### config.mk
export PLATFORM = ihp-sg13g2
export DESIGN_NAME = aes_round_ctrl
export DESIGN_NICKNAME = d
export VERILOG_FILES = /design/src/rtl/aes_round_ctrl.sv
export SDC_FILE = /design/constraint.sdc
export NUM_CORES = 1
export LEC_CHECK = 0
export BUFFER_PORTS_ARGS = -buffer_cell sg13g2_buf_2
export CORE_MARGIN = 22
export CORE_UTILIZATION = 44
export CTS_CLUSTER_DIAMETER = 50
export CTS_CLUSTER_SIZE = 5
export DETAILED_ROUTE_END_ITERATION = 6
export PLACE_DENSITY_LB_ADDON = 0.15
export SLEW_MARGIN = 5
export SYNTH_ARGS = -nofsm -noshare
export SYNTH_HDL_FRONTEND = slang
export SYNTH_SLANG_ARGS = --single-unit
### constraint.sdc
create_clock -name clk -period 1.15 [get_ports clk]
set_input_delay 0.115 -clock clk [delete_from_list [all_inputs] [get_ports clk]]
set_output_delay 0.115 -clock clk [all_outputs]
set_load 0.05 [all_outputs]
### src/rtl/aes_round_ctrl.sv
// Iterative AES-128 round sequencer: walks the round-key-add datapath through rounds 0..NR,
// fetching each later round key from the key schedule and returning the final block on a valid/ready port.
module aes_round_ctrl #(
    parameter int NR      = 10,
    parameter int TIMEOUT = 255
) (
    input  logic         clk,
    input  logic         rst,
    input  logic         in_valid,
    output logic         in_ready,
    input  logic [127:0] in_data,
    input  logic [127:0] in_key,
    output logic         ksch_req,
    output logic [3:0]   ksch_round,
    input  logic         ksch_ack,
    output logic         rnd_start,
    output logic [3:0]   rnd_round,
    output logic [127:0] rnd_data,
    output logic [127:0] rnd_key,
    input  logic         rnd_ready,
    input  logic         rnd_done,
    input  logic [127:0] rnd_result,
    output logic         out_valid,
    input  logic         out_ready,
    output logic [127:0] out_data,
    output logic         busy,
    output logic         err
);

    typedef enum logic [2:0] {
        S_IDLE,
        S_ADD,
        S_ADD_WAIT,
        S_KEY,
        S_DONE
    } state_t;

    localparam logic [3:0] LAST_ROUND = 4'(NR);
    localparam logic [7:0] TMO_LAST   = 8'(TIMEOUT - 1);

    state_t       state_q, state_d;
    logic [3:0]   round_q, round_d;
    logic [127:0] block_q, block_d;
    logic [127:0] key_q, key_d;
    logic [127:0] out_data_q, out_data_d;
    logic [7:0]   tmo_q, tmo_d;
    logic         err_q, err_d;
    logic         rnd_start_q, ksch_req_q, out_valid_q, busy_q;

    always_comb begin
        state_d    = state_q;
        round_d    = round_q;
        block_d    = block_q;
        key_d      = key_q;
        out_data_d = out_data_q;
        tmo_d      = tmo_q;
        err_d      = err_q;
        case (state_q)
            S_IDLE: begin
                if (in_valid) begin
                    block_d = in_data;
                    key_d   = in_key;
                    round_d = 4'd0;
                    err_d   = 1'b0;
                    state_d = S_ADD;
                end
            end
            S_ADD: begin
                tmo_d   = 8'd0;
                state_d = S_ADD_WAIT;
            end
            S_ADD_WAIT: begin
                if (rnd_ready) begin
                    // The datapath's final-round flag must agree with our own round count.
                    if (rnd_done != (round_q == LAST_ROUND)) begin
                        err_d   = 1'b1;
                        state_d = S_IDLE;
                    end else if (round_q == LAST_ROUND) begin
                        out_data_d = rnd_result;
                        state_d    = S_DONE;
                    end else begin
                        block_d = rnd_result;
                        round_d = round_q + 4'd1;
                        state_d = S_KEY;
                    end
                end else if (tmo_q == TMO_LAST) begin
                    err_d   = 1'b1;
                    state_d = S_IDLE;
                end else begin
                    tmo_d = tmo_q + 8'd1;
                end
            end
            S_KEY: begin
                if (ksch_ack) begin
                    tmo_d   = 8'd0;
                    state_d = S_ADD;
                end else if (tmo_q == TMO_LAST) begin
                    err_d   = 1'b1;
                    state_d = S_IDLE;
                end else begin
                    tmo_d = tmo_q + 8'd1;
                end
            end
            S_DONE: begin
                if (out_ready) begin
                    state_d = S_IDLE;
                end
            end
            default: state_d = S_IDLE;
        endcase
    end

    // Handshake outputs are registered from the next state so they line up with state_q.
    always_ff @(posedge clk or negedge rst) begin
        if (!rst) begin
            state_q     <= S_IDLE;
            round_q     <= 4'd0;
            block_q     <= '0;
            key_q       <= '0;
            out_data_q  <= '0;
            tmo_q       <= 8'd0;
            err_q       <= 1'b0;
            rnd_start_q <= 1'b0;
            ksch_req_q  <= 1'b0;
            out_valid_q <= 1'b0;
            busy_q      <= 1'b0;
        end else begin
            state_q     <= state_d;
            round_q     <= round_d;
            block_q     <= block_d;
            key_q       <= key_d;
            out_data_q  <= out_data_d;
            tmo_q       <= tmo_d;
            err_q       <= err_d;
            rnd_start_q <= (state_d == S_ADD);
            ksch_req_q  <= (state_d == S_KEY);
            out_valid_q <= (state_d == S_DONE);
            busy_q      <= (state_d != S_IDLE);
        end
    end

    assign in_ready   = rst && (state_q == S_IDLE);
    assign ksch_req   = ksch_req_q;
    assign ksch_round = round_q;
    assign rnd_start  = rnd_start_q;
    assign rnd_round  = round_q;
    assign rnd_data   = block_q;
    assign rnd_key    = key_q;
    assign out_valid  = out_valid_q;
    assign out_data   = out_data_q;
    assign busy       = busy_q;
    assign err        = err_q;

endmodule

-- After elaboration in Yosys (flattened, before gate mapping)
Index checks and enable logic that the tools add are counted.
- add/subtract/negate cells: 2
- multiplexer cells: 28
- reduce and logical (&&, ||, !) cells: 11
- equality and inequality tests: 17
- bitwise operators: 1
- operators with widths (cell ; count):
    128-bit 2-to-1 mux ; 4
    128-bit case mux with 2 select lines ; 1
    8-bit 2-to-1 mux ; 3
    8-bit case mux with 3 select lines ; 1
    3-bit 2-to-1 mux ; 7
    4-bit 2-to-1 mux ; 4
    3-bit case mux with 5 select lines ; 1
    2-bit inequality test, second input constant ; 6
    3-bit by 2-bit equality test with 1-bit output, second input constant ; 3
    3-bit nonzero test ; 3
    8-bit by 1-bit adder with 8-bit output, second input constant ; 1
    8-bit equality test, second input constant ; 1
    4-bit case mux with 2 select lines ; 1
    4-bit AND reduction ; 2
    3-bit by 1-bit equality test with 1-bit output, second input constant ; 2
    3-bit equality test, second input constant ; 2
    1-bit 2-to-1 mux ; 5
    5-bit AND reduction ; 1
    4-bit by 1-bit adder with 4-bit output, second input constant ; 1
    4-bit equality test, second input constant ; 1
    2-bit AND reduction ; 2
    3-bit logical NOT ; 1
    3-bit inequality test, second input constant ; 1
    1-bit case mux with 3 select lines ; 1
    4 further kinds ; 4
- input bits: 391
- output and inout bits: 398
- logic and storage cells: 70
- flip-flop bits (word level): 404

-- Longest topological paths before layout
Gate-level depths: netlist of run 1.
- depth after elaboration: 6
- mapped depth: 9
- depth with buffers taken out: 4

-- Worst setup path after synthesis of run 1
Ideal clock, no wire load.
- path type: register to register
- from: register round_q[0] (netlist: ksch_round[0])
- to: register block_q[0] (netlist: rnd_data[0])
- buffers on the path: 4
- arrival: 1.175 ns
- cell stages (with the launch flop): 9
- period minus slack after synthesis: 1.298 ns
- slack: -0.148 ns
- data required time: 1.027 ns
- library setup time: 0.123 ns
- cell sequence: dfrbpq_1 -> buf_2 -> nor2b_2 -> a21oi_2 -> a21o_1 -> buf_2 -> buf_8 -> buf_8 -> mux2_1
- longest elaborated chain between the ends: 4
- elaborated cells between the ends (all ways): 5
- those cells by class: 4 x eq/ne; 1 x reduce/logical
- ends and longest elaborated chain (item ; RTL line ; text):
    start: declaration ; 42 ; logic [3:0] round_q, round_d;
    start signal: assignment ; 129 ; round_q <= round_d;
    4-bit equality test (*) ; 75, 78 ;
    1-bit inequality test ; 75 ; if (rnd_done != (round_q == LAST_ROUND)) begin
    2-bit inequality test (no source line) ; -- ;
    5-bit AND reduction (no source line) (*) ; -- ;
    end signal: assignment ; 130 ; block_q <= block_d;
    end: declaration ; 43 ; logic [127:0] block_q, block_d;
Mark *: on every way between the ends. The rest lies on a longest branch, timed or not.
A chain may end at the register's enable or synchronous reset.

-- Worst setup path in the final report of run 1
- from: register state_q[1]
- to: output in_ready
- longest elaborated chain between the ends: 2
- ends and longest elaborated chain (item ; RTL line ; text):
    start: declaration ; 41 ; state_t state_q, state_d;
    start signal: assignment ; 128 ; state_q <= state_d;
    3-bit logical NOT ; 142 ; assign in_ready = rst && (state_q == S_IDLE);
    1-bit logical AND ; 142 ;
    end: declaration ; 10 ; output logic in_ready,
No other way between the ends.

==> reports/qor.csv, run 1 <==
stage,metric,value,unit
status,status,"complete, but fails checks",
status,violations,"max-fanout violations, negative setup slack",
floorplanning,core,0.0701,mm²
sta,drv_fanout,1,
routing,post-route-drc-count,0,
global_routing,overflow,0,
critical_path,cp_max_fo,3,
placement,io_buffers,788,
routing,wl_metal2,55400,µm
critical_path,worst_path_most_repeated_cell,buf_2,
power_and_ir_drop,leakagePower,1730,nW
critical_path,cp_slowest_cell,dfrbpq_2,
sta,finalSetupViolCount,176,
finish,area_growth,75.5,%
synth,synth_cells,1090,
critical_path,max_stage_delay,0.18,ns
routing,drtPass1Iterations,5,
clock_tree,htree_levels,4,
placement,dpl_worst_slack,-0.162,ns
global_routing,grt_usage,13.8,%
routing,routed_wirelength,110000,µm
routing,drt_iter0_drc,1076,
global_routing,antenna_found_initial,1,
power_and_ir_drop,power,82.4,mW
clock_tree,cts_tree,done,
critical_path,cp_cell_sequence,buf_2 -> nor3_2 -> buf_2 -> and2_1 -> buf_8,
floorplanning,dieArea,0.0958,mm²
sta,rsz0062_at_grt,true,
finish,antenna_cells,0,
min_path,hold_depth,3,
global_routing,grt_max_degree,17,
routing,route.metal4.wl,4850,µm
critical_path,cp-start-kind,flip-flop,
min_path,hold_path.class,input pin to flip-flop,
critical_path,cp.arrival,1.09,ns
synth,synth_fp_nets,1481,
floorplanning,die_h,309,µm
sta,final_hold_viol_count,0,
sta,hold-worst-slack,0.0498,ns
sta,fin_worst_skew,0.00708,ns
floorplanning,ioPinCount,789,
power_and_ir_drop,ir_drop,0.0195,V
synth,syn_avg_cell_area,28.4,µm²
finish,drive_gt1_share,42.8,%
synth,synth.distinct_cells,30,
routing,routedWlPerCell,42.7,µm
critical_path,r2r_cells,8,
sta,drv_slew,0,
finish,post-route-util,77.6,%
clock_tree,cts_buffers,101,
run,drv_cap,0,
routing,dr_wl_metal3,49900,µm
finish,final_nets,2950,
sta,setup_slack,-0.0508,ns
clock_tree,clk_pin_slew,0.02,ns
finish,stdcell_area,0.0544,mm²
sta,tightestPinTransition,0.287,ns
placement,place_area,0.0402,mm²
floorplanning,taps,0,
floorplanning,dieWidth,309,µm
floorplanning,start_util,44.2,%
critical_path,critPathKind,flip-flop to output pin,
synth,synth-seq-cells,403,
routing,ant_nets,0,
critical_path,cp-end-kind,output pin,
sta,period_share,104,%
power_and_ir_drop,power_density,1510,mW/mm²
synth,yosysWarningCount,1,
placement,gp_congestion,0.644,
placement,dp_hpwl,73200,µm
critical_path,cp.required,1.03,ns
clock_tree,root_buffer,buf_8,
clock_tree,clk_latency,0.41,ns
sta,max_slew_margin,88.5,%
global_routing,grt_pass1_wl,145000,µm
sta,fin_crit,1.20,ns
global_routing,grt_pass1_vias,16400,
synth,syn_area,0.0310,mm²
synth,synth-seq-area-share,63.7,%
sta,timing.fmax,833,MHz
routing,viasPerCell,6.04,
floorplanning,row_count,70,
critical_path,rrSetupSlack,-0.05,ns
clock_tree,numClockSinks,403,
clock_tree,cts_buffer_depth,3,
routing,num_vias,15600,
[power breakdown]
part / switching [mW] / internal (mW) / total [mW]
clock: 5.61 / 14.4 / 20.0
sequential: 2.75 / 27.9 / 30.7
combinational: 18.2 / 13.6 / 31.8
total: 26.5 / 55.9 / 82.4
[worst paths after layout]
kind | start | endpoint
worst max-delay path | state_q[1] | in_ready
worst min-delay path | in_data[30] | rnd_data[30]
worst max register to register | state_q[0] | out_data[117]
worst min register to register | err | err
max in group asynchronous | rst | err
min in group asynchronous | rst | rnd_data[28]
[state kept, by name, summed over array words and instances (netlist names), 2 cells and up]
name and flops:
rnd_key 128, state_q 2, ksch_round 4, rnd_data 128
tmo_q 8, out_data 128
[timing repair]
action / in CTS / in global routing
hold buffers: 386 / 1
hold endpoints to repair: 388 / 1
setup endpoints to repair: 300 / 370
pin swaps: 4 / 9
setup buffers: 19 / 26
resized for setup: 110 / 85
[Yosys cell counts, drive strengths merged]
cell type    n  area [µm²]
nand4        5        54.4
a221oi       3        43.5
a21oi        4        41.7
a22oi        2        21.7
nor3         8        79.8
a21o        10         127
and3         2        25.4
mux2       512        9290
nor2         4        32.7
dfrbpq     403       19700
or4          2        29.0
nand3        8        72.6
nand3b       1        12.7
nor4         1        10.9
buf         72         994
inv         12        65.3
nand2       14         102
o21ai       10        90.7
nand2b       2        18.1
and4         2        29.0
nor2b        5        52.6
and2         8        72.6
[critical path, delay by kind of cell (launching register included)]
kind,cells,cell delay [ns]
simple gates,2,0.20
flops,1,0.18
buf+inv,3,0.29
[kinds of logic (layout without fill, tap and decap cells)]
kind of cell / count (synthesis) / after routing / synth area share [%]
AO/OA/AOI/OAI: 29 / 29 / 1.05
buffers and inverters: 84 / 1575 / 3.42
multiplexers: 512 / 512 / 30.0
AND/OR/NAND/NOR: 62 / 62 / 1.91
flip-flops: 403 / 403 / 63.7
[layout by cell type (no fill, tap or decap), drive strengths merged]
master          n
o21ai          10
a21o           10
nand3           8
mux2          512
nor4            1
nand4           5
buf          1170
a21oi           4
a22oi           2
inv            18
nand3b          1
dfrbpq        403
and4            2
dlygate4sd3   387
or4             2
nand2          14
nand2b          2
and3            2
and2            8
nor2b           5
nor3            8
nor2            4
a221oi          3
[layer usage]
layer / global-route usage, % / share of wire (%)
Metal3: 22.4 / 45
Metal5: 0 / 0.10
Metal2: 33.4 / 50
Metal4: 0.506 / 4.4
[through the flow]
stage	TNS (ns)	instances
floorplan	-3.27	1090
global placement	-16.43	2024
detailed placement	-18.12	2027
CTS	-3.37	2557
global route	-23.63	2581
finish	-3.61	2581
[layout make-up]
class                           count  area, µm²
Clock buffer                      119       5200
Clock inverter                      6       36.3
Fill cell                        2201      15700
Inverter                           12       65.3
Multi-Input combinational cell    603      10200
Sequential cell                   403      19800
Timing Repair Buffer             1438      19100
(Power assumes the default switching activity.)
==> run 2: changes to the inputs <==
Settings changed: ABC_AREA set to 1, CORE_UTILIZATION 44 to 45.
==> run 2 against run 1 <==
The flow still finishes with violations (max-fanout violations, negative setup slack). Utilization grew 3.2 points. Combinational power shrank 1%. Highest routed layer unchanged. Sequential power shrank 2%. Setup slack lost 0.054 ns. Count of clock-buffer cells in the layout shrank 2. Clock power is essentially flat. Largest cell class is now non-clock buffers. Clock skew grew 0.00067 ns. Synthesized cell count grew 52%. First-iteration DRC count grew 50%. Fmax shrank 4.3%. Total power shrank 0.99%. Critical path type is now flip-flop to flip-flop.
==> reports/qor.csv, run 2 <==
stage,metric,value,unit,change
critical_path,cp_max_fo,8,,+5
critical_path,cp-end-kind,flip-flop,,
sta,final_hold_viol_count,0,,unchanged
sta,fin_crit,1.26,ns,+0.0543 ns
min_path,hold_path.class,input pin to flip-flop,,
synth,synth-seq-cells,403,,unchanged
run,drv_cap,0,,unchanged
synth,synth.most_common_cell,dfrbpq_1,,
power_and_ir_drop,power,81.6,mW,-0.99%
routing,routed_wirelength,125000,µm,+13%
power_and_ir_drop,power_density,1390,mW/mm²,-8.0%
floorplanning,taps,0,,unchanged
clock_tree,htree_levels,4,,unchanged
sta,drv_fanout,1,,unchanged
clock_tree,root_buffer,buf_8,,
synth,syn_avg_cell_area,19.8,µm²,-30%
sta,tightestPinTransition,0.267,ns,-0.0200 ns
critical_path,timing.rr.start,state_q[0],,
sta,fin_worst_skew,0.00775,ns,+0.000668 ns
power_and_ir_drop,leakagePower,1720,nW,-0.78%
synth,synth_cells,1652,,+52%
clock_tree,cts_tree,done,,
finish,final_nets,3567,,+21%
synth,synth_common_cells,"dfrbpq_1 (403), nor2_1 (303), a21oi_1 (278)",,
clock_tree,numClockSinks,403,,unchanged
sta,rsz0062_at_grt,true,,
sta,finalSetupViolCount,234,,+33%
global_routing,grt_pass1_vias,18900,,+15%
finish,final_common_cell,buf_2,,
floorplanning,ioPinCount,789,,unchanged
routing,drtPass1Iterations,5,,unchanged
routing,num_vias,19700,,+26%
critical_path,cp.arrival,1.53,ns,+0.44 ns
power_and_ir_drop,ir_drop,0.0275,V,+41%
finish,final_cells,3204,,+24%
global_routing,grt_usage,14.0,%,+0.21 points
routing,drt_iter0_drc,1614,,+50%
routing,post-route-drc-count,0,,unchanged
synth,synth_fp_nets,2043,,+38%
finish,antenna_cells,0,,unchanged
clock_tree,cts_buffers,102,,+0.99%
finish,drive_gt1_share,50.2,%,+7.4 points
placement,dpl_worst_slack,-0.510,ns,-0.349 ns
placement,dp.cells,2627,,+30%
routing,viasPerCell,6.15,,+1.7%
clock_tree,clk_pin_slew,0.02,ns,about the same
finish,final_cell_mix,"buf_2 (847), dfrbpq_1 (398), dlygate4sd3_1 (386)",,
finish,area_growth,78.5,%,
routing,ant_nets,0,,unchanged
global_routing,grt_pass1_wl,156000,µm,+7.2%
synth,ys.flop_type,dfrbpq_1,,
sta,setup_slack,-0.105,ns,-0.0543 ns
placement,gp_congestion,0.649,,+0.76%
synth,synth-seq-area-share,60.2,%,-3.5 points
critical_path,cp.required,1.43,ns,+0.40 ns
global_routing,overflow,0,,unchanged
critical_path,startpoint,state_q[0],,
synth,synth_top_cell_area_share,60.2,%,-3.5 points
placement,dp_hpwl,77500,µm,+5.9%
routing,routedWlPerCell,39.0,µm,-8.9%
critical_path,cp-start-kind,flip-flop,,
global_routing,grt_max_degree,17,,unchanged
floorplanning,start_util,45.3,%,+1.1 points
synth,ys_top_cells_by_area,"dfrbpq_1 (60%), a21oi_1 (7.7%), mux2_1 (7.1%)",,
floorplanning,dieArea,0.0986,mm²,+2.9%
status,violations,"max-fanout violations, negative setup slack",,
floorplanning,die_h,314,µm,+1.4%
placement,io_buffers,788,,unchanged
sta,max_slew_margin,89.3,%,+0.80 points
critical_path,critPathKind,flip-flop to flip-flop,,
sta,timing.fmax,797,MHz,-4.3%
synth,yosys.area.top_type,dfrbpq_1,,
sta,drv_slew,0,,unchanged
sta,period_share,109,%,+4.7 points
floorplanning,dieWidth,314,µm,+1.4%
synth,syn_area,0.0328,mm²,+5.8%
clock_tree,cts_buffer_depth,3,,unchanged
floorplanning,row_count,71,,+1.4%
sta,fin_setup_tns,-6.18,ns,-2.58 ns
min_path,worstHoldStart,rnd_ready,,
global_routing,antenna_found_initial,0,,-1
floorplanning,core,0.0724,mm²,+3.3%
sta,hold-worst-slack,0.0705,ns,+0.0207 ns
synth,yosysWarningCount,1,,unchanged
synth,synth.distinct_cells,24,,-20%
status,status,"complete, but fails checks",,
clock_tree,clk_latency,0.42,ns,about the same
run 2: cell count changes after synthesis, sizes merged, moves of 10 or more:
cell / change
a21oi: +394
nand2: +12
mux2: -384
nor2: +400
inv: +140
a21o: -10
buf: +35
run 2: logic make-up after synthesis:
group | after synthesis | share of synthesized area [%]
simple gates | 457 | 11.4
buf+inv | 259 | 8.08
mux | 128 | 7.08
flops | 403 | 60.2
compound gates | 405 | 13.2
run 2: where the power goes:
part	internal, mW	total (mW)	switching (mW)
combinational	11.9	31.4	19.5
clock	14.3	20.0	5.73
sequential	27.2	30.2	2.95
run 2: path summary, 6_finish.rpt:
kind,end,slack (ns),cells after the start
max in group asynchronous,rnd_data[51],0.45,5
worst min-delay path,tmo_q[0],0.07,6
min in group asynchronous,rnd_key[31],0.13,2
worst max register to register,rnd_data[14],-0.11,11
worst min register to register,tmo_q[5],0.29,2
worst max-delay path,rnd_data[14],-0.11,11
run 2: critical path, stage by stage, from the launching register on:
cell and delay (ns):
dfrbpq_1 0.18, nor2_2 0.08, nand2_2 0.07, nor2b_2 0.06, nand3_1 0.16, nand2_2 0.08
buf_2 0.11, buf_16 0.09, buf_16 0.09, buf_16 0.08, nor2_2 0.03, a21oi_2 0.10
run 2: through the flow:
step           instance area, µm²  util, %
6_report                    58500     80.9
5_1_grt                     58500     80.9
4_1_cts                     54600     75.4
3_5_place_dp                41700     57.6
3_3_place_gp                41600     57.5
2_1_floorplan               32800        -
run 2: what timing repair did:
action | 4_1_cts | 5_1_grt
gates resized for setup | 136 | 414
hold buffers | 386 | 0
setup buffers | 20 | 39
setup endpoints to repair | 317 | 376
endpoints found under the hold margin | 386 | 0
pin swaps | 8 | 22
run 2: layout make-up:
cell class	count	area [µm²]
Timing Repair Buffer	1527	21300
Sequential cell	403	19800
Fill cell	2136	13900
Multi-Input combinational cell	990	11400
Clock buffer	117	5150
Inverter	152	835
Clock inverter	15	88.9
run 2: metal layers:
layer / global-route usage, % / wire [µm] / vias up
Metal1: - / - / 8822
Metal2: 35.0 / 65300 / 9770
Metal5: 0.0139 / 171 / -
Metal3: 21.1 / 49500 / 1091
Metal4: 1.54 / 9840 / 17
==> run 3: changes to the inputs <==
Settings changed: MAX_ROUTING_LAYER set to Metal4.
==> run 3 against run 2 <==
The flow still finishes with violations (max-fanout violations, negative setup slack). Worst hold slack lost 0.0032 ns. Non-clock buffer count shrank 6. Sequential cell count stayed put. Sequential share of layout area is 0.21 points higher. Via count decreased by 2.0%. First-iteration DRC count is 3.8% lower. Design area fell by 0.62%. Largest cell class unchanged. Largest power group unchanged. Highest routed layer is now Metal4.
==> reports/qor.csv, run 3 (synthesized netlist as in run 2, its figures left out) <==
stage,metric,value,unit,change
clock_tree,cts_buffer_depth,3,,unchanged
routing,routedWlPerCell,37.8,µm,-2.9%
critical_path,cp.required,1.44,ns,about the same
routing,post-route-drc-count,0,,unchanged
critical_path,cp.arrival,1.52,ns,about the same
placement,dp.cells,2627,,unchanged
clock_tree,root_buffer,buf_8,,
status,status,"complete, but fails checks",,
critical_path,critPathKind,flip-flop to flip-flop,,
routing,num_vias,19300,,-2.0%
sta,drv_fanout,1,,unchanged
sta,period_share,107,%,-1.9 points
finish,final_nets,3561,,-0.17%
global_routing,grt_pass1_vias,19100,,+0.96%
min_path,hold_path.class,input pin to flip-flop,,
clock_tree,cts_buffers,102,,unchanged
placement,gp_congestion,0.821,,+26%
floorplanning,ioPinCount,789,,unchanged
routing,drtPass1Iterations,5,,unchanged
sta,timing.fmax,811,MHz,+1.8%
clock_tree,clk_pin_slew,0.02,ns,about the same
run,drv_cap,0,,unchanged
power_and_ir_drop,seq_power_share,37.1,%,about the same
sta,final_hold_viol_count,0,,unchanged
routing,viasPerCell,6.04,,-1.8%
clock_tree,cts_tree,done,,
finish,final_cells,3199,,-0.16%
sta,fin_worst_skew,0.00725,ns,-0.000500 ns
power_and_ir_drop,ir_drop,0.0179,V,-35%
clock_tree,clk_latency,0.42,ns,about the same
critical_path,cp-start-kind,flip-flop,,
sta,fin_crit,1.23,ns,-0.0220 ns
power_and_ir_drop,switching_power,27.8,mW,-1.5%
placement,dpl_worst_slack,-0.510,ns,unchanged
global_routing,grt_max_degree,17,,unchanged
floorplanning,dieWidth,314,µm,unchanged
critical_path,cp_max_fo,8,,unchanged
power_and_ir_drop,p_comb_share,38.3,%,-0.2 points
global_routing,overflow,0,,unchanged
routing,drt_iter0_drc,1553,,-3.8%
placement,dp_hpwl,77500,µm,unchanged
power_and_ir_drop,netSwitchingFraction,34.3,%,-0.28 points
clock_tree,htree_levels,4,,unchanged
critical_path,cp-end-kind,flip-flop,,
floorplanning,start_util,45.3,%,unchanged
finish,final_common_cell,buf_2,,
sta,finalSetupViolCount,172,,-26%
sta,tightestPinTransition,0.285,ns,+0.0176 ns
floorplanning,row_count,71,,unchanged
clock_tree,numClockSinks,403,,unchanged
finish,final_cell_mix,"buf_2 (847), dfrbpq_1 (398), dlygate4sd3_1 (386)",,
sta,fin_setup_tns,-5.99,ns,+0.199 ns
global_routing,antenna_found_initial,1,,+1
sta,rsz0062_at_grt,true,,
sta,setup_slack,-0.0832,ns,+0.0220 ns
floorplanning,core,0.0724,mm²,unchanged
sta,max_slew_margin,88.6,%,-0.70 points
power_and_ir_drop,leakagePower,1730,nW,+0.48%
global_routing,grt_pass1_wl,156000,µm,+0.34%
status,violations,"max-fanout violations, negative setup slack",,
power_and_ir_drop,intPower,53.3,mW,-0.25%
routing,routed_wirelength,121000,µm,-3.0%
sta,drv_slew,0,,unchanged
placement,io_buffers,788,,unchanged
finish,post-route-util,80.4,%,-0.50 points
finish,area_growth,77.4,%,
floorplanning,dieArea,0.0986,mm²,unchanged
routing,ant_nets,0,,unchanged
floorplanning,die_h,314,µm,unchanged
power_and_ir_drop,pwr-share-clk,24.6,%,about the same
floorplanning,taps,0,,unchanged
power_and_ir_drop,power_density,1390,mW/mm²,about the same
global_routing,grt_usage,19.4,%,+5.4 points
finish,num-fill-cells,2169,,+1.5%
finish,drive_gt1_share,49.7,%,-0.47 points
## run 3: path summary, 6_finish.rpt
kind                                  to  cells after the start        from  slack, ns
setup / recovery           rnd_data[113]                     10  state_q[0]      -0.08
setup reg to reg           rnd_data[113]                     10  state_q[0]      -0.08
max in group asynchronous   rnd_data[51]                      5         rst       0.44
hold / removal                  tmo_q[0]                      6   rnd_ready       0.07
min in group asynchronous  rnd_data[114]                      2         rst       0.13
hold reg to reg                 tmo_q[5]                      2    tmo_q[5]       0.29
## run 3: what timing repair did
action | in CTS | in global routing
gates resized for setup | 136 | 383
setup buffers | 20 | 33
endpoints found under the hold margin | 386 | 0
pin swaps | 8 | 22
hold buffers | 386 | 0
setup endpoints to repair | 317 | 377
## run 3: per-stage QoR
stage	cell area, µm²	power [mW]	hold WS (ns)
finish	58200	81.1	0.0674
global route	58200	83.4	0.0536
CTS	54600	78.1	0.0343
detailed placement	41700	56.3	0.287
global placement	41600	55.8	0.279
floorplan	32800	47.1	0.212
## run 3: area by class of cell
type	instances	area, µm²	area share, %
antenna	1	5.44	0.00936
sequential	403	19800	33.9
timing repair buffer	1521	21000	36.0
clock inverter	15	88.9	0.153
multi-input combinational	990	11400	19.6
inverter	152	835	1.43
clock buffer	117	5150	8.85
## run 3: worst max-delay path: stages, from the launching register on
cell	delay [ns]
dfrbpq_1	0.18
nor2_2	0.08
nand2_2	0.07
buf_1	0.08
buf_4	0.09
buf_8	0.09
buf_8	0.09
buf_1	0.14
nor2_1	0.11
a21oi_1	0.08
a21oi_2	0.09
## run 3: layer usage
layer | global-route usage, % | vias up | wire (µm)
Metal1 | - | 8831 | -
Metal2 | 35.0 | 9546 | 63400
Metal3 | 21.1 | 932 | 48900
Metal4 | 1.62 | 0 | 8670
Metal5 | - | - | 0
## run 3: power by group through the flow
stage | combinational [mW] | sequential (mW) | clock (mW)
floorplan | 8.56 | 38.5 | 0
global placement | 26.2 | 29.6 | 0
detailed placement | 26.6 | 29.6 | 0
CTS | 28.7 | 29.7 | 19.8
global route | 32.4 | 30.5 | 20.5
finish | 31.1 | 30.1 | 19.9
